**config.mk**
```make
export PLATFORM = asap7
export DESIGN_NAME = adex_step_sequencer
export DESIGN_NICKNAME = d
export VERILOG_FILES = /design/src/rtl/adex_step_sequencer.sv
export SDC_FILE = /design/constraint.sdc
export NUM_CORES = 1
export LEC_CHECK = 0
export BUFFER_PORTS_ARGS = -buffer_cell BUFx4_ASAP7_75t_R
export CORE_ASPECT_RATIO = 0.9
export CORE_MARGIN = 1
export CORE_UTILIZATION = 45
export CORNER = TC
export CTS_BUF_LIST = BUFx4_ASAP7_75t_R
export DETAILED_ROUTE_END_ITERATION = 12
export PLACE_DENSITY = 0.77
export SLEW_MARGIN = 5
export SYNTH_ARGS = -nofsm -noshare
export SYNTH_HDL_FRONTEND = slang
export SYNTH_SLANG_ARGS = --single-unit
export TNS_END_PERCENT = 1
```
**constraint.sdc**
```tcl
# times in ps, capacitances in fF
create_clock -name clk -period 455 [get_ports clk]
set_clock_uncertainty 20 [all_clocks]
set_input_delay 22.75 -clock clk [delete_from_list [all_inputs] [get_ports clk]]
set_output_delay 22.75 -clock clk [all_outputs]
set_load 0.5 [all_outputs]
```
**src/rtl/adex_step_sequencer.sv**
```systemverilog
// adex_step_sequencer: sweeps NSLOT time-multiplexed neuron slots
// through one shared core per prescaler tick, with refractory skip.
module adex_step_sequencer #(
   parameter  int NSLOT = 4,
   parameter  int TMO   = 16,
   localparam int SW    = $clog2(NSLOT),
   localparam int TW    = $clog2(TMO + 1)
) (
   input  logic             clk,
   input  logic             reset,
   input  logic             enable,
   input  logic [7:0]       period,
   input  logic [3:0]       refr_len,
   input  logic             cfg_req,
   output logic             cfg_gnt,
   output logic             core_start,
   output logic [SW-1:0]    core_sel,
   input  logic             core_done,
   input  logic             core_spike,
   input  logic [SW-1:0]    cnt_sel,
   input  logic             cnt_clr,
   output logic [7:0]       cnt_out,
   output logic [NSLOT-1:0] spike_vec,
   output logic             sweep_done,
   output logic             busy,
   output logic             overrun,
   output logic             timeout_err
);

   typedef enum logic [2:0] {IDLE, CFG, ISSUE, WAIT, NEXT} state_t;

   state_t           state, state_nx;
   logic [SW-1:0]    slot, slot_nx;
   logic [TW-1:0]    timer, timer_nx;
   logic [7:0]       presc;
   logic             pending;
   logic [NSLOT-1:0] acc;
   logic [7:0]       cnt  [NSLOT];
   logic [3:0]       refr [NSLOT];

   logic tick, accept, take_pend;
   logic rec, rec_bit, dec_refr, hit, tmo_hit;

   assign tick   = enable && (presc == period);
   // a tick is only banked when nothing is in flight and none is waiting
   assign accept = (state == IDLE || state == CFG) && !pending;

   assign busy     = (state != IDLE);
   assign core_sel = (state == ISSUE || state == WAIT || state == NEXT)
                     ? slot : '0;
   assign cnt_out  = cnt[cnt_sel];

   always_comb begin
      state_nx   = state;
      slot_nx    = slot;
      timer_nx   = timer;
      cfg_gnt    = 1'b0;
      core_start = 1'b0;
      sweep_done = 1'b0;
      take_pend  = 1'b0;
      rec        = 1'b0;
      rec_bit    = 1'b0;
      dec_refr   = 1'b0;
      hit        = 1'b0;
      tmo_hit    = 1'b0;
      unique case (state)
         IDLE: begin
            if (cfg_req) begin
               state_nx = CFG;
            end else if (enable && (tick || pending)) begin
               state_nx  = ISSUE;
               slot_nx   = '0;
               take_pend = 1'b1;
            end
         end
         CFG: begin
            cfg_gnt = 1'b1;
            if (!cfg_req) state_nx = IDLE;
         end
         ISSUE: begin
            if (refr[slot] != 4'd0) begin
               dec_refr = 1'b1;
               rec      = 1'b1;
               state_nx = NEXT;
            end else begin
               core_start = 1'b1;
               timer_nx   = '0;
               state_nx   = WAIT;
            end
         end
         WAIT: begin
            if (core_done) begin
               rec      = 1'b1;
               rec_bit  = core_spike;
               hit      = core_spike;
               state_nx = NEXT;
            end else if (timer == TW'(TMO - 1)) begin
               tmo_hit  = 1'b1;
               rec      = 1'b1;
               state_nx = NEXT;
            end else begin
               timer_nx = timer + TW'(1);
            end
         end
         NEXT: begin
            if (slot == SW'(NSLOT - 1)) begin
               sweep_done = 1'b1;
               slot_nx    = '0;
               state_nx   = IDLE;
            end else begin
               slot_nx  = slot + SW'(1);
               state_nx = ISSUE;
            end
         end
         default: state_nx = IDLE;
      endcase
   end

   always_ff @(posedge clk) begin
      if (reset) begin
         state       <= IDLE;
         slot        <= '0;
         timer       <= '0;
         presc       <= '0;
         pending     <= 1'b0;
         acc         <= '0;
         spike_vec   <= '0;
         overrun     <= 1'b0;
         timeout_err <= 1'b0;
         for (int i = 0; i < NSLOT; i++) begin
            cnt[i]  <= '0;
            refr[i] <= '0;
         end
      end else begin
         state <= state_nx;
         slot  <= slot_nx;
         timer <= timer_nx;
         if (!enable || tick) presc <= '0;
         else                 presc <= presc + 8'd1;
         if (!enable || take_pend)  pending <= 1'b0;
         else if (tick && accept)   pending <= 1'b1;
         if (tick && !accept) overrun <= 1'b1;
         if (tmo_hit)         timeout_err <= 1'b1;
         if (rec)             acc[slot] <= rec_bit;
         if (sweep_done)      spike_vec <= acc;
         // clear beats a same-cycle increment
         for (int i = 0; i < NSLOT; i++) begin
            if (cnt_clr)
               cnt[i] <= '0;
            else if (hit && SW'(i) == slot && cnt[i] != 8'hFF)
               cnt[i] <= cnt[i] + 8'd1;
         end
         if (hit)           refr[slot] <= refr_len;
         else if (dec_refr) refr[slot] <= refr[slot] - 4'd1;
      end
   end

endmodule

```
==> results of run 1 <==
[cell type report]
cell class / instances / area share, %
sequential: 79 / 32.7
clock buffer: 9 / 1.31
inverter: 62 / 3.85
timing repair buffer: 54 / 7.29
clock inverter: 7 / 0.663
tap: 82 / 3.40
multi-input combinational: 356 / 50.8
[layer usage]
metal	GRT usage, %	vias up
M7	0	-
M4	2.38	44
M6	0	0
M1	-	1863
M3	14.6	247
M5	2.92	0
M2	17.3	2438
[cell families after synthesis]
family | count (synthesis) | synth area share (%)
flops | 79 | 36.2
buf+inv | 85 | 7.61
simple gates | 199 | 30.0
compound gates | 146 | 23.4
xor+xnor | 11 | 2.77
[report_power, final]
| part | switching (mW) | internal, mW | leakage (nW) |
|---|---|---|---|
| clock network | 0.0718 | 0.0406 | 1.53 |
| logic | 0.0243 | 0.0257 | 47.8 |
| registers | 0.00438 | 0.208 | 17.3 |
| total | 0.101 | 0.274 | 66.7 |
[flip-flops by register name (all words and copies together) (netlist names), named ones only]
signal	flops
refr	16
pending	1
spike_vec	4
acc	4
overrun	1
presc	8
cnt	32
timer	5
timeout_err	1
state	3
slot	2
[path summary, 6_finish.rpt]
| path | to | slack, ps | cells after the start |
|---|---|---|---|
| worst min register to register | timer[4] | 33 | 1 |
| worst min-delay path | timer[3] | 4 | 3 |
| worst max register to register | timer[2] | 54 | 7 |
| worst max-delay path | core_start | 18 | 7 |
[repair_timing]
| item | in CTS | in global routing |
|---|---|---|
| hold endpoints to repair | 42 | 0 |
| setup buffers | 0 | 0 |
| hold buffers | 12 | 0 |
[stage by stage]
stage | area, sq um | instances | hold WS [ps] | setup WS (ps)
after floorplan | 63.6 | 520 | 21.9 | 107
after global placement | 68.1 | 621 | 33.0 | 67.7
after detailed placement | 68.1 | 621 | 33.1 | 58.6
after CTS | 70.4 | 649 | 2.09 | 16.7
after global routing | 70.4 | 649 | 2.39 | 3.05
final | 70.4 | 649 | 3.92 | 17.7
[cell usage in the layout (no fill, tap or decap), types with 3 or more instances in the layout]
master,n
DFFHQNx1,79
AO21x1,73
INVx1,62
BUFx4,49
NAND2x1,45
NOR2x1,33
AND3x1,29
OA211x2,28
OR3x1,25
AND2x2,17
OA21x2,16
NOR3x1,15
OAI21x1,14
OR2x2,13
OR4x1,12
BUFx2,12
XNOR2x2,9
AOI21x1,7
AO32x1,4
INVx2,4
OR5x1,3
[worst max-delay path: stages (launching register included)]
cell and delay (ps):
DFFHQNx1 110, NAND2x1 16, OA211x2 43, OR4x1 49, OR2x2 30, OR4x1 45
INVx1 12, BUFx4 23
==> impl_results.md, run 1 <==
- Status: finished clean
- Wire length of the first global-routing pass: 1920 microns
- TNS Setup: 0 ps
- Placement Rows: 41
- FF+latch area: roughly 23 sq um
- Sequential share of the synthesized area: a little over a third
- Max Cap Viol: 0
- Fin nets: 583
- DRT iter0 DRCs: 90
- Remaining global-route overflow: 0
- Slew headroom: 58.8%
- Post-layout util: 51.0%
- Final setup viols: 0
- Power, Total: approximately 0.37 mW
- Vias in the first global route: 4,310
- Synth Cell Area: 63.6 sq um
- Yosys top cell area share: 36.2%
- Final Critical Period: 437 ps
- Share of cells above drive strength 1: 28.4%
- VDD IR-drop max: 2050 uV
- Cell Pwr Density: 5330 mW/mm^2
- Ys async rst share: 0%
- Worst hold path type: in2reg
- Worst-margin pin slew: around 130 ps
- # diodes: 0
- Fill count: 687
- Vias per std cell: 7.08
- Detailed placement HPWL: slightly below 900 microns
- Area grow syn2layout: 10.7%
- Hold wc startpoint: reset
- Leak: between 60 and 70 nW
- Post-CTS Resized: 0
- Worst EP required: 412 ps
- Yosys reg bits: 79
- Cts bufs inserted: 9
- DRT Pass-1 Iters: 4
- GPL Wtd Cong: 0.560
- Area leader, netlist: DFFHQNx1
- Starting Density: 46.1%
- Port-buffer cells: 40
- RSZ-0062 raised after global routing: no
- Area of the multi-input gates: 35.7 sq um
- Worst setup SP type: flop
- Chip Height: around 13 microns
- All-Layer GR Usage: 7.58%
- Synth top area cells: DFFHQNx1 36%, AO21x1 10%, NAND2x1 6.2%
- Slew Limit Fails: 0
- Count leader, synth: DFFHQNx1
- Core area: 138 sq um
- Skew-Pair Late Insertion Delay: 65 ps
- Routed via count: 4,592
- Antenna viol nets, final: 0
- Routed wl M3: 563 microns
- CTS root buffer: BUFx4
- Syn_nets: 541
- DRC errors left: 0
- Clk buf depth: 2
- I/O pins: 41
- Yosys warns: 1
- Drt wl/cell: 1.81 microns
- TritonCTS clock tree: built
- Worst Path Max Fanout: 16
- Setup CP Type: reg2out
- Die width: 14.5 microns
- Largest net degree at the start of global routing: 33
- Mapped Cells: between 500 and 600
- Final Hold Vio Count: 0
- Final worst-path cycle share: 96.1%
- DR top layer: M5
- Data arrival, critical path: 395 ps
- Library cells used by synthesis: 33
- H-tree depth: 3
- Die area: 193 sq um
- Ys flop type: DFFHQNx1
- Reg clk slew, reported paths: 25 ps
- Post-Route WL: about 1200 microns
- Clock sinks: 79
- M4 wire length: between 90 and 100 microns
- Syn avg cell area: between 0.1 and 0.15 sq um
- Fmax: 2290 MHz
- Synth top cells by count: 79 x DFFHQNx1, 73 x AO21x1, 62 x INVx1
- M2 Wirelength: 477 microns
- Critical Path End Type: primary output
No activity file was read; power rests on OpenSTA's default activity.
==> run 2: changes to the inputs <==
- clock period: 455 -> 420 ps (I/O delays scaled with it)
==> impl_results.md, run 2 (synthesized netlist as in run 1, its figures left out) <==
- Status: finished clean
- Final setup viols: 0 (unchanged)
- GPL Wtd Cong: 0.548 (-2.1%)
- Cell Pwr Density: 5860 mW/mm^2 (+9.9%)
- Placement Rows: 41 (unchanged)
- # diodes: 0 (unchanged)
- Remaining global-route overflow: 0 (unchanged)
- Fill count: 680 (-1.0%)
- P_int: 0.301 mW (+9.6%)
- H-tree depth: 3 (unchanged)
- Worst setup SP type: flop
- Starting Density: 46.1% (unchanged)
- Skew-Pair Late Insertion Delay: 66 ps (about the same)
- Commonest non-fill, non-tap cells in the layout: 79 x DFFHQNx1, 73 x AO21x1, 62 x INVx1, 49 x BUFx4, 45 x NAND2x1
- DRT iter0 DRCs: 60 (-33%)
- Die area: 193 sq um (unchanged)
- Post-layout util: 51.4% (+0.40 points)
- Cts bufs inserted: 9 (unchanged)
- Final Critical Period: 407 ps
- CP max stage cell: DFFHQNx1
- Post-route setup slack: 13.2 ps (-4.43 ps)
- Worst EP required: 379 ps (-33 ps)
- Clock sinks: 79 (unchanged)
- Share of cells above drive strength 1: 29.0% (+0.63 points)
- VDD IR-drop max: 1920 uV (-6.3%)
- Net switching power: 0.115 mW (+14%)
- Sw frac: 27.6% (+0.82 points)
- Largest net degree at the start of global routing: 33 (unchanged)
- Fmax: 2460 MHz
- Data arrival, critical path: 366 ps (-29 ps)
- Fin nets: 588 (+0.86%)
- TNS Setup: 0 ps (unchanged)
- I/O pins: 41 (unchanged)
- Buf/Inv on CP: 3 (+1)
- Final worst-path cycle share: a little over nine tenths
- Final Hold Vio Count: 0 (unchanged)
- Worst-margin pin slew: 157 ps (+24.6 ps)
- CTS root buffer: BUFx4
- DRC errors left: 0 (unchanged)
- Crit-path max cell delay: 56 ps (-54 ps)
- Slew Limit Fails: 0 (unchanged)
- Wire length of the first global-routing pass: 1890 microns (-1.7%)
- TritonCTS clock tree: built
- Worst Path Max Fanout: 16 (unchanged)
- Commonest non-fill, non-tap cell in the layout: DFFHQNx1
- M2 Wirelength: 469 microns (-1.7%)
- Vias per std cell: 7.11 (+0.51%)
- Max reg flops: 32 (unchanged)
- Critical Path End Type: primary output
- Clk buf depth: 2 (unchanged)
- Chip Height: 13.3 microns (unchanged)
- Vias in the first global route: 4,198 (-2.6%)
- All-Layer GR Usage: 7.45% (-0.13 points)
- Detailed placement HPWL: 856 microns (-2.7%)
- Placed Instances: 624 (+0.48%)
- RSZ-0062 raised after global routing: no
- Slew headroom: 51.1% (-7.7 points)
- Critical path, cell by cell: BUFx4f > NAND2x1 > OA211x2 > OR4x1 > OR2x2 > OR4x1 > INVx1 > BUFx4
- Reg power frac: 55.1% (-1.6 points)
- Post-Layout Inst Area: 70.9 sq um (+0.79%)
- Pre-CTS setup slack: 52.0 ps (-6.59 ps)
- DP Area: 68.4 sq um (+0.39%)
- Antenna viol nets, final: 0 (unchanged)
- Layout Cells excl Fill: 654 (+0.77%)
- Max Cap Viol: 0 (unchanged)
- Area grow syn2layout: 11.5%
- Reg clk slew, reported paths: 27 ps (+2 ps)
- Top flop regs: cnt x32, refr x16, presc x8
- DRT Pass-1 Iters: 4 (unchanged)
- Biggest register: cnt
- Routed via count: 4,651 (+1.3%)
- Setup CP Type: reg2out
- Drt wl/cell: 1.76 microns (-2.5%)
- Post-Route WL: 1150 microns (-1.8%)
- Routed wl M3: 557 microns (-1.1%)
- Worst hold path type: in2reg
- Combinational power share: 13.5% (+0.2 points)
- Clock Power Share: 31.4% (+1.4 points)
- Leak: 67.6 nW (+1.4%)
- Cell family with most CP delay: simple AND/OR/NAND/NOR gates
- Core area: 138 sq um (unchanged)
- Die width: 14.5 microns (unchanged)
- Port-buffer cells: 40 (unchanged)
- M4 wire length: 87 microns (-4.4%)
- Worst path most repeated cell: OR4x1
run 2: metrics by stage:
step                power [mW]  hold slack [ps]
finish                   0.415             4.27
global route             0.427             2.10
CTS                      0.417             1.42
detailed placement       0.293             34.4
global placement         0.292             33.1
floorplan                0.279             20.1
run 2: cell type report:
type | instances | area, sq um | area share, %
clock buffers | 9 | 0.919 | 1.29
clock inverters | 7 | 0.583 | 0.822
inverters | 62 | 2.71 | 3.82
multi-input cells | 356 | 35.7 | 50.4
flip-flops and latches | 79 | 23.0 | 32.5
well taps | 82 | 2.39 | 3.37
repair buffers | 59 | 5.57 | 7.85
run 2: timing repair:
item / in CTS / in global routing
resized for setup: 0 / 1
endpoints found under the setup margin: 0 / 1
hold endpoints to repair: 40 / 1
setup buffers: 0 / 0
hold buffers: 13 / 1
run 2: routing by layer:
metal | vias up | GRT usage, % | share of wire, %
M5 | 0 | 2.64 | 3.3
M1 | 1873 | - | -
M4 | 44 | 2.54 | 7.5
M2 | 2539 | 17.4 | 41
M6 | 0 | 0 | 0
M7 | - | 0 | 0
M3 | 195 | 13.9 | 48
run 2: power by group through the flow:
stage	Clock [mW]	Combinational, mW	Sequential [mW]
detailed placement	0	0.0539	0.239
CTS	0.132	0.0561	0.229
finish	0.130	0.0562	0.229
global placement	0	0.0535	0.239
global route	0.139	0.0590	0.229
floorplan	0	0.0415	0.237
run 2: final timing paths:
kind,startpoint,endpoint,slack (ps),cells past startpoint
min,enable,presc[6],4,4
min reg2reg,timer[4],timer[4],33,1
max,flop,core_start,13,8
max reg2reg,flop,timer[2],52,8
run 2: worst min-delay path, stage by stage:
cell,delay [ps]
BUFx2,15
BUFx4,24
AND3x1,26
AND3x1,21
==> run 3: changes to the inputs <==
- clock period: 420 -> 510 ps (I/O delays scaled with it)
==> impl_results.md, run 3 (synthesized netlist as in run 1, its figures left out) <==
- Reg clk slew, reported paths: 26 ps (about the same)
- Die width: 14.5 microns (unchanged)
- Starting Density: 46.1% (unchanged)
- M4 wire length: 79 microns (-9.2%)
- Status: finished clean
- Worst EP required: 465 ps (+86 ps)
- Clock Power Share: 31.0% (-0.4 points)
- Data arrival, critical path: 393 ps (+27 ps)
- Vias in the first global route: 4,307 (+2.6%)
- H-tree depth: 3 (unchanged)
- Max reg flops: 32 (unchanged)
- Fmax: between 2000 and 2500 MHz
- Leak: 66.5 nW (-1.6%)
- Cts bufs inserted: 9 (unchanged)
- Worst setup SP type: flop
- CTS root buffer: BUFx4
- P_int: 0.250 mW (-17%)
- Final worst-path cycle share: 85.9%
- Skew-Pair Late Insertion Delay: 65 ps (about the same)
- Core area: 138 sq um (unchanged)
- Port-buffer cells: 40 (unchanged)
- Vias per std cell: 7.18 (+0.95%)
- Placement Rows: 41 (unchanged)
- Post-Route WL: 1180 microns (+2.3%)
- Slew Limit Fails: 0 (unchanged)
- # diodes: 0 (unchanged)
- TritonCTS clock tree: built
- Area grow syn2layout: 10.5%
- Cell family with most CP delay: simple AND/OR/NAND/NOR gates
- Pre-CTS setup slack: 112 ps (+60.1 ps)
- Largest net degree at the start of global routing: 33 (unchanged)
- Top flop regs: cnt x32, refr x16, presc x8
- Hold slack: 6.00 ps (+1.72 ps)
- Commonest non-fill, non-tap cell in the layout: DFFHQNx1
- Drt wl/cell: 1.83 microns (+3.4%)
- Setup CP Type: reg2out
- Worst path most repeated cell: OR4x1
- Reg power frac: 56.2% (+1.1 points)
- VDD IR-drop max: 1730 uV (-9.5%)
- Commonest non-fill, non-tap cells in the layout: 79 x DFFHQNx1, 73 x AO21x1, 62 x INVx1, 51 x BUFx4, 45 x NAND2x1
- Detailed placement HPWL: 855 microns (about the same)
- Biggest register: cnt
- All-Layer GR Usage: 7.63% (+0.18 points)
- TNS Setup: 0 ps (unchanged)
- Fin nets: 581 (-1.2%)
- DRC errors left: 0 (unchanged)
- Power, Total: 0.338 mW (-19%)
- Post-CTS Resized: 0 (unchanged)
- Slew headroom: 51.1% (about the same)
- Wire length of the first global-routing pass: 1950 microns (+3.0%)
- Critical Path End Type: primary output
- Worst Path Max Fanout: 16 (unchanged)
- Combinational power share: 12.8% (-0.7 points)
- Critical path, cell by cell: NAND2x1 > OA211x2 > OR4x1 > OR2x2 > OR4x1 > INVx1 > BUFx4
- Clk buf depth: 2 (unchanged)
- Sw frac: 26.2% (-1.4 points)
- Share of cells above drive strength 1: 28.1% (-0.88 points)
- Placed Instances: 619 (-0.80%)
- Worst hold path type: in2reg
- Remaining global-route overflow: 0 (unchanged)
- Buf/Inv on CP: 2 (-1)
- Max Cap Viol: 0 (unchanged)
- Net switching power: 0.0888 mW (-23%)
- DRT iter0 DRCs: 105 (+75%)
- CP max stage cell: DFFHQNx1
- M2 Wirelength: 487 microns (+3.8%)
- Post-route setup slack: 71.8 ps (+58.5 ps)
- GPL Wtd Cong: 0.560 (+2.2%)
- Final setup viols: 0 (unchanged)
- Layout Cells excl Fill: 647 (-1.1%)
- Crit-path max cell delay: 110 ps (+55 ps)
- RSZ-0062 raised after global routing: no
- Chip Height: 13.3 microns (unchanged)
- Final Critical Period: roughly 440 ps
- I/O pins: 41 (unchanged)
- Fill count: 688 (+1.2%)
- Cell Pwr Density: 4820 mW/mm^2 (-18%)
- Hold_buf cts: 12 (-1)
- Post-CTS Setup Inserts: 0 (unchanged)
- Final Hold Vio Count: 0 (unchanged)
- Antenna viol nets, final: 0 (unchanged)
- Worst-margin pin slew: 157 ps (+0.00125 ps)
- DRT Pass-1 Iters: 4 (unchanged)
- Routed via count: 4,645 (-0.13%)
- Die area: 193 sq um (unchanged)
- Clock sinks: 79 (unchanged)
- Routed wl M3: 568 microns (+2.0%)
-- run 3: layer usage --
metal,vias up,track usage (%),part of all wire (%)
M2,2521,17.8,41
M7,-,0,0
M3,222,14.7,48
M1,1859,-,-
M6,0,0,0
M4,43,1.68,6.7
M5,0,3.28,3.9
-- run 3: path summary, 6_finish.rpt --
kind	start	end	slack (ps)	cells past startpoint
hold / removal	core_done	timer[1]	6	5
setup reg to reg	flop	timer[2]	109	7
hold reg to reg	timer[4]	timer[4]	34	1
setup / recovery	flop	core_start	72	7
-- run 3: layout make-up --
type                    count  area, sq um  share of cell area [%]
inverters                  62         2.71                    3.86
clock inverters             5        0.321                   0.457
well taps                  82         2.39                    3.40
flip-flops and latches     79         23.0                    32.8
repair buffers             52         4.96                    7.06
multi-input cells         356         35.7                    50.8
clock buffers              11         1.12                    1.60
-- run 3: tightest hold or removal path, cell delays in order --
cell,delay (ps)
BUFx2,13
BUFx4,24
OR3x1,15
OA21x2,20
AOI211x1,9
-- run 3: stage by stage --
step	instance area (sq um)	util, %
floorplan	63.6	-
global placement	67.9	49.2
detailed placement	67.9	49.2
CTS	70.3	50.9
global route	70.3	50.9
finish	70.3	50.9
-- run 3: power groups by stage --
stage	sequential [mW]	combinational (mW)	clock (mW)
after global routing	0.190	0.0453	0.112
after detailed placement	0.198	0.0416	0
after floorplan	0.195	0.0341	0
final	0.190	0.0432	0.105
after CTS	0.190	0.0433	0.106
after global placement	0.198	0.0412	0
